File: config.mk
export PLATFORM = asap7
export DESIGN_NAME = user_move_entry
export DESIGN_NICKNAME = d
export VERILOG_FILES = /design/src/rtl/user_move_entry.sv
export SDC_FILE = /design/constraint.sdc
export NUM_CORES = 1
export LEC_CHECK = 0
export ABC_AREA = 1
export BUFFER_PORTS_ARGS = -buffer_cell BUFx3_ASAP7_75t_R
export CORE_UTILIZATION = 40
export CORNER = TC
export CTS_CLUSTER_DIAMETER = 10
export DETAILED_ROUTE_END_ITERATION = 10
export PLACE_DENSITY_LB_ADDON = 0.05
export SLEW_MARGIN = 10
export SYNTH_ARGS = -nofsm -noshare
export SYNTH_HDL_FRONTEND = slang
export SYNTH_SLANG_ARGS = --single-unit
File: constraint.sdc
# times in ps, capacitances in fF
create_clock -name i_clk -period 270 [get_ports i_clk]
set_input_delay 13.5 -clock i_clk [delete_from_list [all_inputs] [get_ports i_clk]]
set_output_delay 13.5 -clock i_clk [all_outputs]
set_load 2 [all_outputs]
File: src/rtl/user_move_entry.sv
// user_move_entry: turns an ASCII byte stream into a validated square number
// for an N x N board. Only legal moves reach the engine (o_move plus a
// one-cycle strobe). Malformed, out-of-range, occupied or stale entries are
// reported through an error strobe and code instead.
module user_move_entry #(
  parameter  int BOARD_N        = 3,
  parameter  int TIMEOUT_CYCLES = 100_000_000,
  localparam int SQ             = BOARD_N * BOARD_N,
  localparam int MW             = $clog2(SQ + 1)
) (
  input  logic              i_clk,
  input  logic              i_reset,
  input  logic [2*SQ-1:0]   i_board,
  input  logic              i_needinput,
  input  logic [7:0]        i_rx_data,
  input  logic              i_rx_stb,
  output logic [MW-1:0]     o_move,
  output logic              o_validmove_stb,
  output logic              o_error_stb,
  output logic [1:0]        o_error_code,
  output logic              o_busy
);

  // SQ tops out at 81, so an entry never needs more than two digits
  localparam int MAXD = (SQ >= 10) ? 2 : 1;
  // accumulator holds any MAXD-digit number, so it can never wrap
  localparam int AW   = $clog2(10 ** MAXD);
  localparam int CW   = $clog2(MAXD + 1);
  localparam int TW   = (TIMEOUT_CYCLES > 1) ? $clog2(TIMEOUT_CYCLES) : 1;

  localparam logic [1:0] S_IDLE    = 2'd0;
  localparam logic [1:0] S_COLLECT = 2'd1;
  localparam logic [1:0] S_CHECK   = 2'd2;
  localparam logic [1:0] S_DONE    = 2'd3;

  localparam logic [1:0] E_BADCHAR  = 2'd0;
  localparam logic [1:0] E_RANGE    = 2'd1;
  localparam logic [1:0] E_OCCUPIED = 2'd2;
  localparam logic [1:0] E_TIMEOUT  = 2'd3;

  typedef struct packed {
    logic          ovf;
    logic [CW-1:0] cnt;
    logic [AW-1:0] acc;
  } entry_t;

  logic [1:0]    state;
  logic          armed;
  entry_t        ent;
  logic [TW-1:0] tcnt;

  logic is_dig, is_clr, is_spc, is_eol;
  logic [SQ:0] sq_occ;
  logic        occ;
  logic        range_bad;
  logic        to_hit;

  assign is_dig = (i_rx_data >= 8'h30) && (i_rx_data <= 8'h39);
  assign is_clr = (i_rx_data == 8'h08) || (i_rx_data == 8'h7F);
  assign is_spc = (i_rx_data == 8'h20);
  assign is_eol = (i_rx_data == 8'h0D) || (i_rx_data == 8'h0A);

  // per-square occupancy; square 1 sits in the top two bits of i_board
  assign sq_occ[0] = 1'b0;
  for (genvar k = 1; k <= SQ; k++) begin : g_sq
    assign sq_occ[k] = |i_board[2*(SQ-k) +: 2];
  end

  // occupancy of the square named by the accumulator (0 when out of range)
  always_comb begin
    occ = 1'b0;
    for (int k = 1; k <= SQ; k++)
      if (ent.acc == AW'(k)) occ = sq_occ[k];
  end

  assign range_bad = ent.ovf || (ent.acc == '0) || (ent.acc > AW'(SQ));
  assign to_hit    = (TIMEOUT_CYCLES != 0) && (tcnt == TW'(TIMEOUT_CYCLES - 1));
  assign o_busy    = (state == S_COLLECT) && (ent.cnt != '0);

  // entry FSM: collect digits, validate against range and board, commit once
  always_ff @(posedge i_clk) begin
    if (i_reset) begin
      state           <= S_IDLE;
      armed           <= 1'b1;
      ent             <= '0;
      tcnt            <= '0;
      o_move          <= '0;
      o_validmove_stb <= 1'b0;
      o_error_stb     <= 1'b0;
      o_error_code    <= E_BADCHAR;
    end else begin
      o_validmove_stb <= 1'b0;
      o_error_stb     <= 1'b0;
      // re-arm only after the engine has stopped asking for a cycle
      if (!i_needinput) armed <= 1'b1;

      case (state)
        S_IDLE: begin
          ent  <= '0;
          tcnt <= '0;
          if (i_needinput && armed) state <= S_COLLECT;
        end

        S_COLLECT: begin
          if (!i_needinput) begin
            // engine withdrew the request: abandon silently
            state <= S_IDLE;
            ent   <= '0;
            tcnt  <= '0;
          end else if (i_rx_stb) begin
            tcnt <= '0;
            if (is_dig) begin
              if (ent.cnt == CW'(MAXD)) begin
                ent.ovf <= 1'b1;
              end else begin
                ent.acc <= AW'(32'(ent.acc) * 32'd10 + 32'(i_rx_data[3:0]));
                ent.cnt <= ent.cnt + 1'b1;
              end
            end else if (is_clr) begin
              ent <= '0;
            end else if (is_spc) begin
              ent <= ent;
            end else if (is_eol) begin
              // blank lines and the LF of CRLF fall through harmlessly
              if (ent.cnt != '0) state <= S_CHECK;
            end else begin
              ent          <= '0;
              o_error_stb  <= 1'b1;
              o_error_code <= E_BADCHAR;
            end
          end else if (to_hit) begin
            ent          <= '0;
            tcnt         <= '0;
            o_error_stb  <= 1'b1;
            o_error_code <= E_TIMEOUT;
          end else begin
            tcnt <= tcnt + 1'b1;
          end
        end

        S_CHECK: begin
          tcnt <= '0;
          if (range_bad) begin
            ent          <= '0;
            state        <= S_COLLECT;
            o_error_stb  <= 1'b1;
            o_error_code <= E_RANGE;
          end else if (occ) begin
            ent          <= '0;
            state        <= S_COLLECT;
            o_error_stb  <= 1'b1;
            o_error_code <= E_OCCUPIED;
          end else begin
            o_move          <= ent.acc[MW-1:0];
            o_validmove_stb <= 1'b1;
            state           <= S_DONE;
            if (i_needinput) armed <= 1'b0;
          end
        end

        default: begin  // S_DONE
          ent   <= '0;
          tcnt  <= '0;
          state <= S_IDLE;
        end
      endcase
    end
  end

endmodule

File: asap7_excerpts/config.mk
# Excerpt of asap7/config.mk
# A value set with ?= is a default, which the design's own settings replace.
export DONT_USE_CELLS          = *x1p*_ASAP7* *xp*_ASAP7*
export DONT_USE_CELLS          += SDF* ICG*
export MIN_ROUTING_LAYER       ?= M2
export MIN_CLK_ROUTING_LAYER   ?= M4
export MAX_ROUTING_LAYER       ?= M7
File: asap7_excerpts/tech.lef
# Excerpt of asap7/lef/asap7_tech_1x_201209.lef
LAYER M2
  TYPE ROUTING ;
  DIRECTION HORIZONTAL ;
  WIDTH 0.018 ;
  PITCH 0.045 0.036 ;
END M2
LAYER M3
  TYPE ROUTING ;
  DIRECTION VERTICAL ;
  PITCH 0.036 ;
  WIDTH 0.018 ;
END M3
LAYER M4
  TYPE ROUTING ;
  DIRECTION HORIZONTAL ;
  PITCH 0.048 ;
  WIDTH 0.024 ;
END M4
LAYER M5
  TYPE ROUTING ;
  DIRECTION VERTICAL ;
  PITCH 0.048 ;
  WIDTH 0.024 ;
END M5
LAYER M6
  TYPE ROUTING ;
  DIRECTION HORIZONTAL ;
  PITCH 0.064 ;
  WIDTH 0.032 ;
END M6
LAYER M7
  TYPE ROUTING ;
  DIRECTION VERTICAL ;
  PITCH 0.064 ;
  WIDTH 0.032 ;
  TYPE ROUTING ;
  DIRECTION VERTICAL ;
END M7
# Excerpt of asap7/lef/asap7sc7p5t_28_R_1x_220121a.lef
SITE asap7sc7p5t
  CLASS CORE ;
  SIZE 0.054 BY 0.270 ;
END asap7sc7p5t
File: asap7_excerpts/setRC.tcl
# Excerpt of asap7/setRC.tcl
# Resistance in kohm and capacitance in fF, per um of wire. Final timing uses extracted values instead.
set_layer_rc -layer M2 -resistance 4.62311E-02 -capacitance 1.84542E-01
set_layer_rc -layer M3 -resistance 3.63251E-02 -capacitance 1.53955E-01
set_layer_rc -layer M4 -resistance 2.03083E-02 -capacitance 1.89434E-01
set_layer_rc -layer M5 -resistance 1.93005E-02 -capacitance 1.71593E-01
set_layer_rc -layer M6 -resistance 1.18619E-02 -capacitance 1.76146E-01
set_layer_rc -layer M7 -resistance 1.25311E-02 -capacitance 1.47030E-01
set_wire_rc -signal -resistance 3.23151E-02 -capacitance 1.73323E-01
set_wire_rc -clock -resistance 5.13971E-02 -capacitance 1.44549E-01
File: asap7_excerpts/cells.lib
/* Excerpt of the cell library that the flow read, with its values unchanged. It holds, for a
   selection of cell families, the type with the most total area after synthesis of the first run.
   Some cells of the worst setup path after layout of the first run are included. Delay tables are
   given for some arcs of that path. Further tables are examples, with their first few index points
   only. All files have the units and conditions of the first. Other cells, attributes and tables
   are omitted. */
/* asap7/lib/NLDM/asap7sc7p5t_SEQ_RVT_TT_nldm_220123.lib */
library (asap7sc7p5t_SEQ_RVT_TT_nldm_220123) {
  delay_model : table_lookup;
  capacitive_load_unit (1,ff);
  leakage_power_unit : "1pW";
  time_unit : "1ps";
  voltage_unit : "1V";
  nom_temperature : 25;
  nom_voltage : 0.7;
  operating_conditions (PVT_0P7V_25C) {
    process : 1;
    temperature : 25;
    voltage : 0.7;
  }
  power_lut_template (passive_power_template_7x1) {
    variable_1 : input_transition_time;
  }
  cell (DFFHQNx1_ASAP7_75t_R) {
    area : 0.2916;
    leakage_power () {
      value : 229.737;
    }
    pin (QN) {
      direction : output;
      function : "IQN";
    }
    pin (CLK) {
      direction : input;
      capacitance : 0.474736;
      rise_capacitance : 0.474467;
      fall_capacitance : 0.474736;
      internal_power () {
        when : "(!D * !QN)";
        fall_power (passive_power_template_7x1) {
          index_1 ("5, 10, 20");
          values ( \
            "0.573837, 0.570405, 0.564506" \
          );
        }
      }
    }
    pin (D) {
      direction : input;
      capacitance : 0.558822;
      rise_capacitance : 0.558822;
      fall_capacitance : 0.555706;
    }
    ff (IQN,IQNN) {
      clocked_on : "CLK";
      next_state : "!D";
    }
  }
}
/* asap7/lib/NLDM/asap7sc7p5t_SIMPLE_RVT_TT_nldm_211120.lib.gz */
library (asap7sc7p5t_SIMPLE_RVT_TT_nldm_211120) {
  lu_table_template (delay_template_7x7_x1) {
    variable_1 : input_net_transition;
    variable_2 : total_output_net_capacitance;
  }
  cell (NAND2x1_ASAP7_75t_R) {
    area : 0.08748;
    leakage_power () {
      value : 91.2355;
    }
    pin (Y) {
      direction : output;
      function : "(!A) + (!B)";
    }
    pin (A) {
      direction : input;
      capacitance : 0.990183;
      rise_capacitance : 0.990183;
      fall_capacitance : 0.953971;
    }
    pin (B) {
      direction : input;
      capacitance : 0.990331;
      rise_capacitance : 0.988843;
      fall_capacitance : 0.990331;
    }
  }
  cell (NOR2x1_ASAP7_75t_R) {
    area : 0.08748;
    leakage_power () {
      value : 82.0628;
    }
    pin (Y) {
      direction : output;
      function : "(!A * !B)";
    }
    pin (A) {
      direction : input;
      capacitance : 1.00136;
      rise_capacitance : 0.963743;
      fall_capacitance : 1.00136;
    }
    pin (B) {
      direction : input;
      capacitance : 1.01718;
      rise_capacitance : 1.01718;
      fall_capacitance : 1.01471;
    }
  }
  cell (NOR2x2_ASAP7_75t_R) {
    area : 0.1458;
    pin (Y) {
      direction : output;
      function : "(!A * !B)";
      timing () {
        related_pin : "B";
        timing_sense : negative_unate;
        timing_type : combinational;
        cell_fall (delay_template_7x7_x1) {
          index_1 ("5, 10, 20, 40, 80, 160, 320");
          index_2 ("1.44, 2.88, 5.76, 11.52, 23.04, 46.08, 92.16");
          values ( \
            "7.57852, 10.0167, 14.8267, 24.2517, 43.0262, 80.4816, 155.398", \
            "9.17407, 11.6296, 16.5004, 25.9813, 44.7766, 82.1907, 157.094", \
            "11.8038, 14.945, 20.0166, 29.4381, 48.2054, 85.619, 160.568", \
            "15.4181, 19.7415, 26.3428, 36.6075, 55.2911, 92.6431, 167.442", \
            "20.3562, 26.1443, 35.2838, 48.8873, 69.9344, 107.437, 181.927", \
            "27.1927, 35.0518, 47.4939, 66.1956, 94.2054, 136.107, 210.979", \
            "36.7279, 47.3142, 63.9741, 89.743, 127.333, 184.934, 269.099" \
          );
        }
      }
    }
    pin (A) {
      direction : input;
      capacitance : 1.93079;
      rise_capacitance : 1.86264;
      fall_capacitance : 1.93079;
    }
    pin (B) {
      direction : input;
      capacitance : 2.05083;
      rise_capacitance : 2.05083;
      fall_capacitance : 2.04352;
    }
  }
  cell (OR2x2_ASAP7_75t_R) {
    area : 0.08748;
    pin (Y) {
      direction : output;
      function : "(A) + (B)";
      timing () {
        related_pin : "B";
        timing_sense : positive_unate;
        timing_type : combinational;
        cell_rise (delay_template_7x7_x1) {
          index_1 ("5, 10, 20, 40, 80, 160, 320");
          index_2 ("1.44, 2.88, 5.76, 11.52, 23.04, 46.08, 92.16");
          values ( \
            "17.883, 21.28, 27.3658, 38.9761, 61.8587, 107.498, 198.67", \
            "19.582, 23.0386, 29.118, 40.7352, 63.635, 109.222, 200.397", \
            "22.9323, 26.2979, 32.3602, 43.7692, 66.8108, 112.457, 203.633", \
            "28.5069, 31.9444, 38.0688, 49.646, 72.5021, 118.16, 209.345", \
            "36.1369, 39.7059, 45.89, 57.5065, 80.3852, 126.075, 217.271", \
            "46.4171, 50.254, 56.6471, 68.2843, 91.2092, 137.075, 228.201", \
            "60.1183, 64.5641, 71.2658, 83.1138, 105.81, 151.416, 242.608" \
          );
        }
      }
    }
    pin (A) {
      direction : input;
      capacitance : 0.506717;
      rise_capacitance : 0.495458;
      fall_capacitance : 0.506717;
    }
    pin (B) {
      direction : input;
      capacitance : 0.520764;
      rise_capacitance : 0.520764;
      fall_capacitance : 0.519559;
    }
  }
}
The excerpt's cells in the synthesized netlist of the first run:

Instances and area
* DFFHQNx1: number 44, total area 12.830 sq um
* NAND2x1: number 50, total area 4.374 sq um
* NOR2x1: number 47, total area 4.112 sq um
* NOR2x2: number 6, total area 0.875 sq um
* OR2x2: number 3, total area 0.262 sq um
* types not in the excerpt (24): number 199, total area 18.662 sq um
* all cells: number 349, total area 41.116 sq um

Worst setup path after layout of the first run, arc by arc:

Loads are pin plus wire capacitance. Wire resistance can move a delay away from a plain table lookup.

* path kind: reg2reg
* clock arrival at the launching flip-flop: 57.7 ps

Arcs
* DFFHQNx1: arc CLK -> QN, transitions rise -> rise, input wire delay 0.0 ps, input slew 47.4 ps, load capacitance 3.37 fF, cell delay 73.6 ps, arrival at the output 131.4 ps
* NOR3x2: arc B -> Y, transitions rise -> fall, input wire delay 0.2 ps, input slew 41.9 ps, load capacitance 5.58 fF, cell delay 30.0 ps, arrival at the output 161.6 ps
* NAND2x2: arc B -> Y, transitions fall -> rise, input wire delay 0.3 ps, input slew 33.7 ps, load capacitance 2.77 fF, cell delay 20.5 ps, arrival at the output 182.4 ps
* NOR2x2: arc B -> Y, transitions rise -> fall, input wire delay 0.2 ps, input slew 24.8 ps, load capacitance 2.08 fF, cell delay 14.1 ps, arrival at the output 196.7 ps
* NAND2x2: arc B -> Y, transitions fall -> rise, input wire delay 0.2 ps, input slew 14.2 ps, load capacitance 2.74 fF, cell delay 14.5 ps, arrival at the output 211.4 ps
* NOR2x2: arc B -> Y, transitions rise -> fall, input wire delay 0.1 ps, input slew 21.4 ps, load capacitance 2.77 fF, cell delay 15.0 ps, arrival at the output 226.4 ps
* NAND2x2: arc B -> Y, transitions fall -> rise, input wire delay 0.1 ps, input slew 16.8 ps, load capacitance 8.09 fF, cell delay 25.0 ps, arrival at the output 251.6 ps
* INVx5: arc A -> Y, transitions rise -> fall, input wire delay 2.3 ps, input slew 45.1 ps, load capacitance 5.86 fF, cell delay 16.4 ps, arrival at the output 270.2 ps
* NAND2x2: arc B -> Y, transitions fall -> rise, input wire delay 0.4 ps, input slew 18.7 ps, load capacitance 2.51 fF, cell delay 15.5 ps, arrival at the output 286.1 ps
* OR2x2: arc B -> Y, transitions rise -> rise, input wire delay 0.3 ps, input slew 18.8 ps, load capacitance 1.34 fF, cell delay 22.3 ps, arrival at the output 308.6 ps
* AND3x2: arc A -> Y, transitions rise -> rise, input wire delay 0.1 ps, input slew 10.6 ps, load capacitance 0.60 fF, cell delay 25.8 ps, arrival at the output 334.6 ps

* arrival: 334.6 ps
* required time: 316.7 ps
* path slack: -17.9 ps

==> results of run 1 <==
[placed cells by master (no fill, tap or decap), drive strengths merged, types with 9 or more instances in the layout]
cell | netlist | final
OA21 | 11 | 11
AND3 | 22 | 22
BUF | 6 | 117
INV | 62 | 65
NAND2 | 55 | 55
NOR2 | 53 | 53
XOR2 | 9 | 9
AND2 | 14 | 14
NAND3 | 10 | 10
OAI21 | 21 | 21
DFFHQN | 44 | 44
AOI21 | 18 | 18
[sequential cells by signal, summed over array words and instances (netlist names)]
signal	cells
o_error_code	2
state	2
o_move	4
o_validmove_stb	1
tcnt	27
o_error_stb	1
ent	6
armed	1
[worst paths after layout]
path	to	slack, ps
worst max register to register	tcnt[17]	-18
worst min-delay path	ent[2]	2
worst min register to register	tcnt[24]	51
worst max-delay path	tcnt[17]	-18
[kinds of logic after synthesis]
logic type | Yosys count | synth area share, %
AOI/OAI and AO/OA | 55 | 15.0
xor gates and xnor gates | 10 | 3.90
adders and majority gates | 1 | 0.496
buffers and inverters | 68 | 8.16
DFF | 44 | 31.2
and+or+nand+nor | 171 | 41.2
[cell type report]
type,instances,area [µm²]
clock inverter,3,0.277
clock buffer,5,0.365
tap,74,2.16
multi-input combinational,237,25.6
timing repair buffer,112,10.1
inverter,62,2.86
fill,574,46.7
sequential,44,12.9
[worst max-delay path, stage by stage (launching register included)]
cell	delay, ps
DFFHQNx1	74
NOR3x2	30
NAND2x2	20
NOR2x2	14
NAND2x2	14
NOR2x2	15
NAND2x2	25
INVx5	16
NAND2x2	15
OR2x2	22
AND3x2	26
[timing repair]
action | 4_1_cts | 5_1_grt
hold buffers | 3 | 3
hold endpoints to repair | 10 | 10
setup endpoints to repair | 39 | 43
cloned | 2 | 0
setup buffers | 6 | 8
pin swaps | 10 | 11
gates resized for setup | 10 | 9
[per-stage QoR]
step                power, mW  hold WS [ps]  std cells  TNS (ps)
floorplan               0.237          22.6        349      -608
detailed placement      0.257          44.2        507      -332
global route            0.356          1.85        537      -864
global placement        0.257          45.3        507      -223
CTS                     0.348         -25.3        526      -377
finish                  0.346          1.70        537      -379
[per-layer routing]
| layer | track usage (%) | part of all wire, % | up-vias | wire, µm |
|---|---|---|---|---|
| M4 | 1.67 | 4.9 | 24 | 34 |
| M6 | 0 | 0 | 0 | 0 |
| M1 | - | - | 1304 | - |
| M3 | 11.3 | 44 | 74 | 311 |
| M7 | 0 | 0 | - | 0 |
| M2 | 15.2 | 48 | 1490 | 336 |
| M5 | 1.39 | 2.9 | 0 | 20 |
[power by group]
group,internal (mW),switching [mW],total (mW)
registers,0.194,0.00150,0.196
logic,0.0265,0.0279,0.0545
clock network,0.0256,0.0705,0.0961
==> impl_metrics.csv, run 1 <==
group,metric,value,unit
outcome,status,"complete, but fails checks",
outcome,violations,"setup timing",
clock_tree,path_clk_slew,47,ps
worst_hold_path,hp-class,"input port to register",
critical_path,worstPathArrival,335,ps
placement,dp.final_hpwl,565,µm
synthesis,yosysUniqueCellTypes,29,
grt,grt_max_degree,16,
timing,finalSetupViolCount,37,
placement,globalplace.congestion,0.502,
synthesis,ys_seq_area_share,31.2,%
finish,drive_above_1_share,40.6,%
timing,rsz0062_at_grt,"yes",
power,pwr_density_cell,6390,nW/µm²
clock_tree,clockRootBuffer,"BUFx2",
timing,min_period,288,ps
critical_path,critPathLaunch,"tcnt[1]",
synthesis,synth.top_cells.by_area,"DFFHQNx1, NAND2x1, NOR2x1",
synthesis,syn-num-nets,380,
synthesis,yosysTopAreaCell,"DFFHQNx1",
critical_path,cp-start-kind,"register",
power,max-vdd-ir-drop,0.00412,V
finish,diodes,0,
worst_hold_path,min_from,"i_rx_data[2]",
finish,utilization,53.7,%
finish,nNetsFinal,493,
drt,drcViolationCount,0,
synthesis,synth_area,41.1,µm²
run,drv_cap,0,
grt,grtUsageTotal,6.04,%
critical_path,r2r-start,"tcnt[1]",
clock_tree,clock_path_buffers,2,
floorplanning,rows,37,
drt,wire_per_inst,1.31,µm
synthesis,synth_cells,349,
synthesis,synth_warnings,1,
timing,slew_headroom,80.5,%
timing,tightest_slew,62.4,ps
drt,drtPass1Iterations,3,
floorplanning,fp.coreArea,101,µm²
synthesis,postSynthAreaPerCell,0.118,µm²
drt,postRouteAntennaNets,0,
drt,vias,2892,
worst_hold_path,hold_depth,4,
power,leakage,56.2,nW
placement,io_buffers,38,
grt,globalRouteOverflowTotal,0,
floorplanning,dieWidth,12.1,µm
drt,drt_iter0_markers,15,
clock_tree,htreeDepth,2,
synthesis,synth-main-ff-cell,"DFFHQNx1",
synthesis,synth_seq_cells,44,
clock_tree,cts_tree,"done",
synthesis,synth_most_common_cell,"INVx1",
floorplanning,start_util,40.8,%
timing,fmax,3470,MHz
timing,clock_skew,6.70,ps
timing,timing.final.ws_setup,-17.9,ps
clock_tree,clock_latency,58,ps
critical_path,crit_path_max_fanout,5,
floorplanning,ioPinCount,39,
placement,dp_slack,-19.7,ps
finish,fin_area,54.2,µm²
critical_path,required,317,ps
grt,grt_pass1_vias,2857,
placement,placed_cell_area,50.8,µm²
grt,grt_first_pass_wirelength,1200,µm
floorplanning,die_y,12.1,µm
finish,syn2layout_area_growth,31.8,%
drt,routed_via_density,5.39,
timing,slew_viol_final,0,
synthesis,synthTopCellsByCount,"INVx1, NAND2x1, NOR2x1",
clock_tree,cts_num_sinks,44,
drt,wl,701,µm
critical_path,cp-end-kind,"register",
clock_tree,cts_buffers,5,
timing,finalHoldViolations,0,
timing,fin_crit_sh,107,%
synthesis,synth_top_area_share,31.2,%
critical_path,worstSetupPathType,"register to register",
floorplanning,die_area,147,µm²
critical_path,reg2reg_depth,10,
synthesis,synthArstFlopShare,0,%
Power figures use the tool's default switching activity.
==> run 2: changes to the inputs <==
- HOLD_SLACK_MARGIN: unset -> 12.0
==> run 2 against run 1 <==
The flow still finishes with violations (setup timing). Sequential share of layout area down 0.13 points. Fmax about the same. Via count increased by 0.59%. Non-clock buffer count is 4 higher. Final cell count grew 0.74%. Critical path depth stayed put. First-iteration DRC count decreased by 6.7%. Sequential power hardly changed. Worst setup slack about the same. Routed wire length grew 0.86%. Utilization grew 0.29 points. Hold slack better by 10 ps.
==> impl_metrics.csv, run 2 (synthesis gave the netlist of run 1 again) <==
group,metric,value,unit
clock_tree,cts_buffers,5,
clock_tree,clock_path_buffers,2,
timing,timing.hold.ws,12.2,ps
outcome,status,"complete, but fails checks",
finish,top_regs,"tcnt (27), ent (6), o_move (4)",
finish,nNetsFinal,497,
power,max-vdd-ir-drop,0.00412,V
timing,slew_headroom,80.5,%
floorplanning,dieWidth,12.1,µm
timing,timing.final.ws_setup,-17.9,ps
critical_path,cp-start-kind,"register",
clock_tree,path_clk_slew,47,ps
grt,m4_usage,1.67,%
drt,wire_per_inst,1.31,µm
drt,drt_iter0_markers,14,
finish,finalNonFillerCells,541,
timing,slew_viol_final,0,
critical_path,r2r-start,"tcnt[1]",
critical_path,reg2reg_slack,-18,ps
floorplanning,start_util,40.8,%
clock_tree,clock_latency,58,ps
finish,largest_register_ffs,27,
finish,final_common_cell,"BUFx3",
floorplanning,die_y,12.1,µm
drt,postRouteAntennaNets,0,
timing,rsz0062_at_grt,"yes",
grt,use_m3,11.4,%
drt,wl,707,µm
critical_path,worstSetupPathType,"register to register",
clock_tree,cts_num_sinks,44,
timing,min_period,288,ps
power,leakage,56.6,nW
worst_hold_path,hp-class,"input port to register",
grt,grt_first_pass_wirelength,1210,µm
drt,drtPass1Iterations,3,
finish,syn2layout_area_growth,32.5,%
grt,globalRouteOverflowTotal,0,
worst_hold_path,min_from,"i_rx_data[1]",
worst_hold_path,hold_depth,5,
grt,grt_max_degree,16,
finish,final_cell_mix,"BUFx3, INVx1, NOR2x1",
timing,clock_skew,6.70,ps
critical_path,crit_path_max_fanout,5,
drt,vias,2909,
critical_path,reg2reg_depth,10,
finish,drive_above_1_share,41.1,%
clock_tree,htreeDepth,2,
timing,fmax,3470,MHz
outcome,violations,"setup timing",
critical_path,worstPathArrival,335,ps
grt,grtUsageTotal,6.06,%
run,drv_cap,0,
worst_hold_path,holdPathEnd,"ent[1]",
grt,m2_usage,15.2,%
power,pwr_density_cell,6370,nW/µm²
timing,tns,-380,ps
finish,fin_area,54.5,µm²
placement,globalplace.congestion,0.502,
placement,place_inst,507,
floorplanning,die_area,147,µm²
grt,grt_pass1_vias,2867,
timing,finalSetupViolCount,37,
timing,finalHoldViolations,0,
placement,placed_cell_area,50.8,µm²
critical_path,required,317,ps
clock_tree,cts_tree,"done",
drt,drcViolationCount,0,
grt,busiest_layer,"M2",
drt,routed_via_density,5.38,
critical_path,reg2reg_to,"tcnt[17]",
floorplanning,rows,37,
floorplanning,ioPinCount,39,
finish,diodes,0,
placement,io_buffers,38,
timing,tightest_slew,62.3,ps
floorplanning,fp.coreArea,101,µm²
finish,max_flop_register,"tcnt",
clock_tree,clockRootBuffer,"BUFx2",
critical_path,cp-end-kind,"register",
timing,fin_crit_sh,107,%
placement,dp.final_hpwl,565,µm
run 2: cell count changes in the layout (fill, tap and decap cells not counted), sizes merged:
cell / previous run / this run
BUF: 117 / 121
run 2: power by group:
group | internal, mW | leakage [nW] | total (mW) | switching (mW)
logic | 0.0270 | 46.2 | 0.0552 | 0.0281
registers | 0.194 | 9.74 | 0.196 | 0.00150
clock network | 0.0256 | 0.674 | 0.0961 | 0.0705
run 2: per-stage QoR:
stage	setup WS, ps	power (mW)	utilization [%]
2_1_floorplan	-31.9	0.237	-
3_3_place_gp	-13.7	0.257	50.3
3_5_place_dp	-19.7	0.257	50.3
4_1_cts	-20.4	0.348	52.6
5_1_grt	-32.8	0.357	54.0
6_report	-17.9	0.347	54.0
run 2: how the worst max path moves through the flow:
stage	startpoint	to	slack [ps]	cells past startpoint
floorplan	tcnt[0]	tcnt[17]	-32	10
global placement	ent[0]	ent[1]	-14	9
detailed placement	ent[0]	ent[1]	-20	9
CTS	ent[1]	ent[3]	-20	10
global route	tcnt[0]	tcnt[17]	-33	10
finish	tcnt[1]	tcnt[17]	-18	10
run 2: repair_timing:
action	in CTS	in global routing
hold buffers	5	5
pin swaps	10	11
gates resized for setup	10	9
endpoints found under the setup margin	39	43
gates cloned	2	0
setup buffers	6	8
endpoints found under the hold margin	11	10
run 2: layout make-up:
cell class                 count  area, µm²
clock buffer                   5      0.365
clock inverter                 3      0.277
fill                         575       46.4
inverter                      62       2.86
multi-input combinational    237       25.6
sequential                    44       12.9
tap                           74       2.16
timing repair buffer         116       10.4
run 2: critical path: stages (launching register included):
cell,delay [ps]
DFFHQNx1,74
NOR3x2,30
NAND2x2,20
NOR2x2,14
NAND2x2,14
NOR2x2,15
NAND2x2,25
INVx5,16
NAND2x2,15
OR2x2,22
AND3x2,26
run 2: layer usage:
metal / vias to the layer above / routed length (µm)
M2: 1497 / 337
M7: - / 0
M4: 24 / 33
M6: 0 / 0
M3: 76 / 315
M5: 0 / 20
M1: 1312 / -
==> run 3: changes to the inputs <==
==> constraint.sdc (replaced) <==
# times in ps, capacitances in fF
create_clock -name i_clk -period 270 [get_ports i_clk]
set_input_delay 81 -clock i_clk [delete_from_list [all_inputs] [get_ports i_clk]]
set_output_delay 81 -clock i_clk [all_outputs]
set_load 2 [all_outputs]
==> run 3 against run 2 <==
The flow still finishes with violations (setup timing). Sequential share of layout area is 0.16 points lower. Hold slack better by 39 ps. Clock skew is 0.85 ps lower. Routed wire length is 4.4% lower. Fmax is 1.7% higher. Utilization is 0.25 points higher. Clock power is 35% higher. Sequential power hardly changed. Via count stayed put. Critical path type unchanged.
==> impl_metrics.csv, run 3 (synthesis gave the netlist of run 1 again) <==
group,metric,value,unit
placement,dp_slack,-19.8,ps
drt,drtPass1Iterations,3,
power,clockPowerShare,33.7,%
grt,globalRouteOverflowTotal,0,
power,p_int,0.290,mW
placement,io_buffers,38,
floorplanning,start_util,40.8,%
outcome,status,"complete, but fails checks",
drt,m3_wirelength,296,µm
drt,routed_via_density,5.41,
timing,finalHoldViolations,0,
timing,finalSetupViolCount,37,
drt,postRouteAntennaNets,0,
placement,dp.final_hpwl,573,µm
finish,nNetsFinal,494,
critical_path,required,315,ps
timing,rsz0062_at_grt,"yes",
drt,drcViolationCount,0,
floorplanning,ioPinCount,39,
finish,top_regs,"tcnt (27), ent (6), o_move (4)",
drt,vias,2909,
clock_tree,path_clk_slew,43,ps
power,leakage,56.7,nW
grt,grt_max_degree,14,
grt,grt_pass1_vias,2886,
finish,fin_area,54.7,µm²
grt,grtUsageTotal,5.91,%
drt,wire_per_inst,1.26,µm
clock_tree,clock_path_buffers,2,
floorplanning,rows,37,
clock_tree,cts_buffers,5,
power,max-vdd-ir-drop,0.00338,V
critical_path,cp-end-kind,"register",
timing,fin_crit_sh,105,%
clock_tree,holdBufCountCts,0,
critical_path,worstSetupPathType,"register to register",
critical_path,critical_path_buf_inv_count,1,
floorplanning,dieWidth,12.1,µm
timing,timing.final.ws_setup,-13.2,ps
outcome,violations,"setup timing",
critical_path,cp-start-kind,"register",
critical_path,path_delay_family,"simple AND/OR/NAND/NOR gates",
grt,grt_first_pass_wirelength,1190,µm
floorplanning,die_y,12.1,µm
power,seqPwrFrac,50.5,%
drt,wl,676,µm
finish,final_cell_mix,"BUFx3, INVx1, NOR2x1, NAND2x1, DFFHQNx1",
finish,final_common_cell,"BUFx3",
critical_path,slowest_stage,"DFFHQNx1",
critical_path,max_stage_delay,71,ps
finish,largest_register_ffs,27,
timing,min_period,283,ps
power,finalPower,0.386,mW
worst_hold_path,hp-class,"register to register",
finish,syn2layout_area_growth,33.1,%
run,drv_cap,0,
clock_tree,htreeDepth,2,
critical_path,worstPathArrival,328,ps
finish,finalNonFillerCells,538,
clock_tree,clockRootBuffer,"BUFx2",
power,switching_share,24.7,%
placement,place_inst,516,
clock_tree,clock_latency,56,ps
critical_path,crit_path_max_fanout,5,
finish,filler_cell_count,578,
power,p_sw,0.0955,mW
drt,drt-m2-wl,321,µm
power,p_comb_share,15.7,%
floorplanning,die_area,147,µm²
finish,diodes,0,
timing,clock_skew,5.85,ps
timing,fmax,3530,MHz
placement,globalplace.congestion,0.531,
clock_tree,cts_num_sinks,44,
timing,slew_headroom,83.3,%
power,pwr_density_cell,7060,nW/µm²
timing,slew_viol_final,0,
critical_path,crit_chain,"NOR3x2, NAND2x2, NOR2x2, NAND2x2, NOR2x2, NAND2x2, INVx5, NAND3x2, XOR2x2, NOR2x2",
floorplanning,fp.coreArea,101,µm²
drt,drt_iter0_markers,23,
finish,max_flop_register,"tcnt",
finish,drive_above_1_share,41.4,%
drt,wl_m4,40,µm
timing,tightest_slew,53.3,ps
clock_tree,cts_tree,"done",
placement,placed_cell_area,51.8,µm²
## run 3: cell types whose count changed in the layout (fill, tap and decap cells not counted), moves of 2 or more
cell,change
BUFx2,-9
INVx1,-5
INVx2,+7
DFFHQNx1,+2
BUFx3,+8
INVx5,-2
INVx3,-3
DFFHQNx2,-2
## run 3: worst paths after layout
check	from	end	slack, ps	depth (start not counted)
max	tcnt[2]	tcnt[21]	-13	10
min	tcnt[24]	tcnt[24]	51	1
max reg2reg	tcnt[2]	tcnt[21]	-13	10
min reg2reg	tcnt[24]	tcnt[24]	51	1
## run 3: routing by layer
metal  part of all wire, %  GRT usage (%)  vias up
M7                       0              0        -
M5                     2.7           1.58        0
M1                       -              -     1306
M4                     5.9           1.83       26
M3                      44           10.9       85
M6                       0              0        0
M2                      47           14.7     1492
## run 3: final cells by class
type                       count  area, µm²  share of cell area [%]
clock buffer                   8      0.991                    1.81
tap                           74       2.16                    3.94
multi-input combinational    237       25.7                    46.9
timing repair buffer         113       10.2                    18.6
inverter                      62       2.90                    5.30
sequential                    44       12.8                    23.4
## run 3: power groups by stage
stage	logic (mW)	clock network (mW)	registers, mW
6_report	0.0608	0.130	0.195
4_1_cts	0.0602	0.132	0.195
2_1_floorplan	0.0337	0	0.205
3_3_place_gp	0.0564	0	0.204
5_1_grt	0.0638	0.136	0.195
3_5_place_dp	0.0567	0	0.204
## run 3: timing repair
action | in CTS | in global routing
pin swaps | 19 | 18
setup endpoints to repair | 41 | 43
setup buffers | 9 | 7
resized for setup | 10 | 4
## run 3: stage by stage
stage | utilization, % | hold WS, ps | TNS (ps)
after floorplan | - | 51.5 | -605
final | 54.2 | 51.0 | -223
after global placement | 51.3 | 52.9 | -387
after detailed placement | 51.3 | 53.3 | -415
after CTS | 53.7 | 51.5 | -379
after global routing | 54.2 | 53.9 | -732
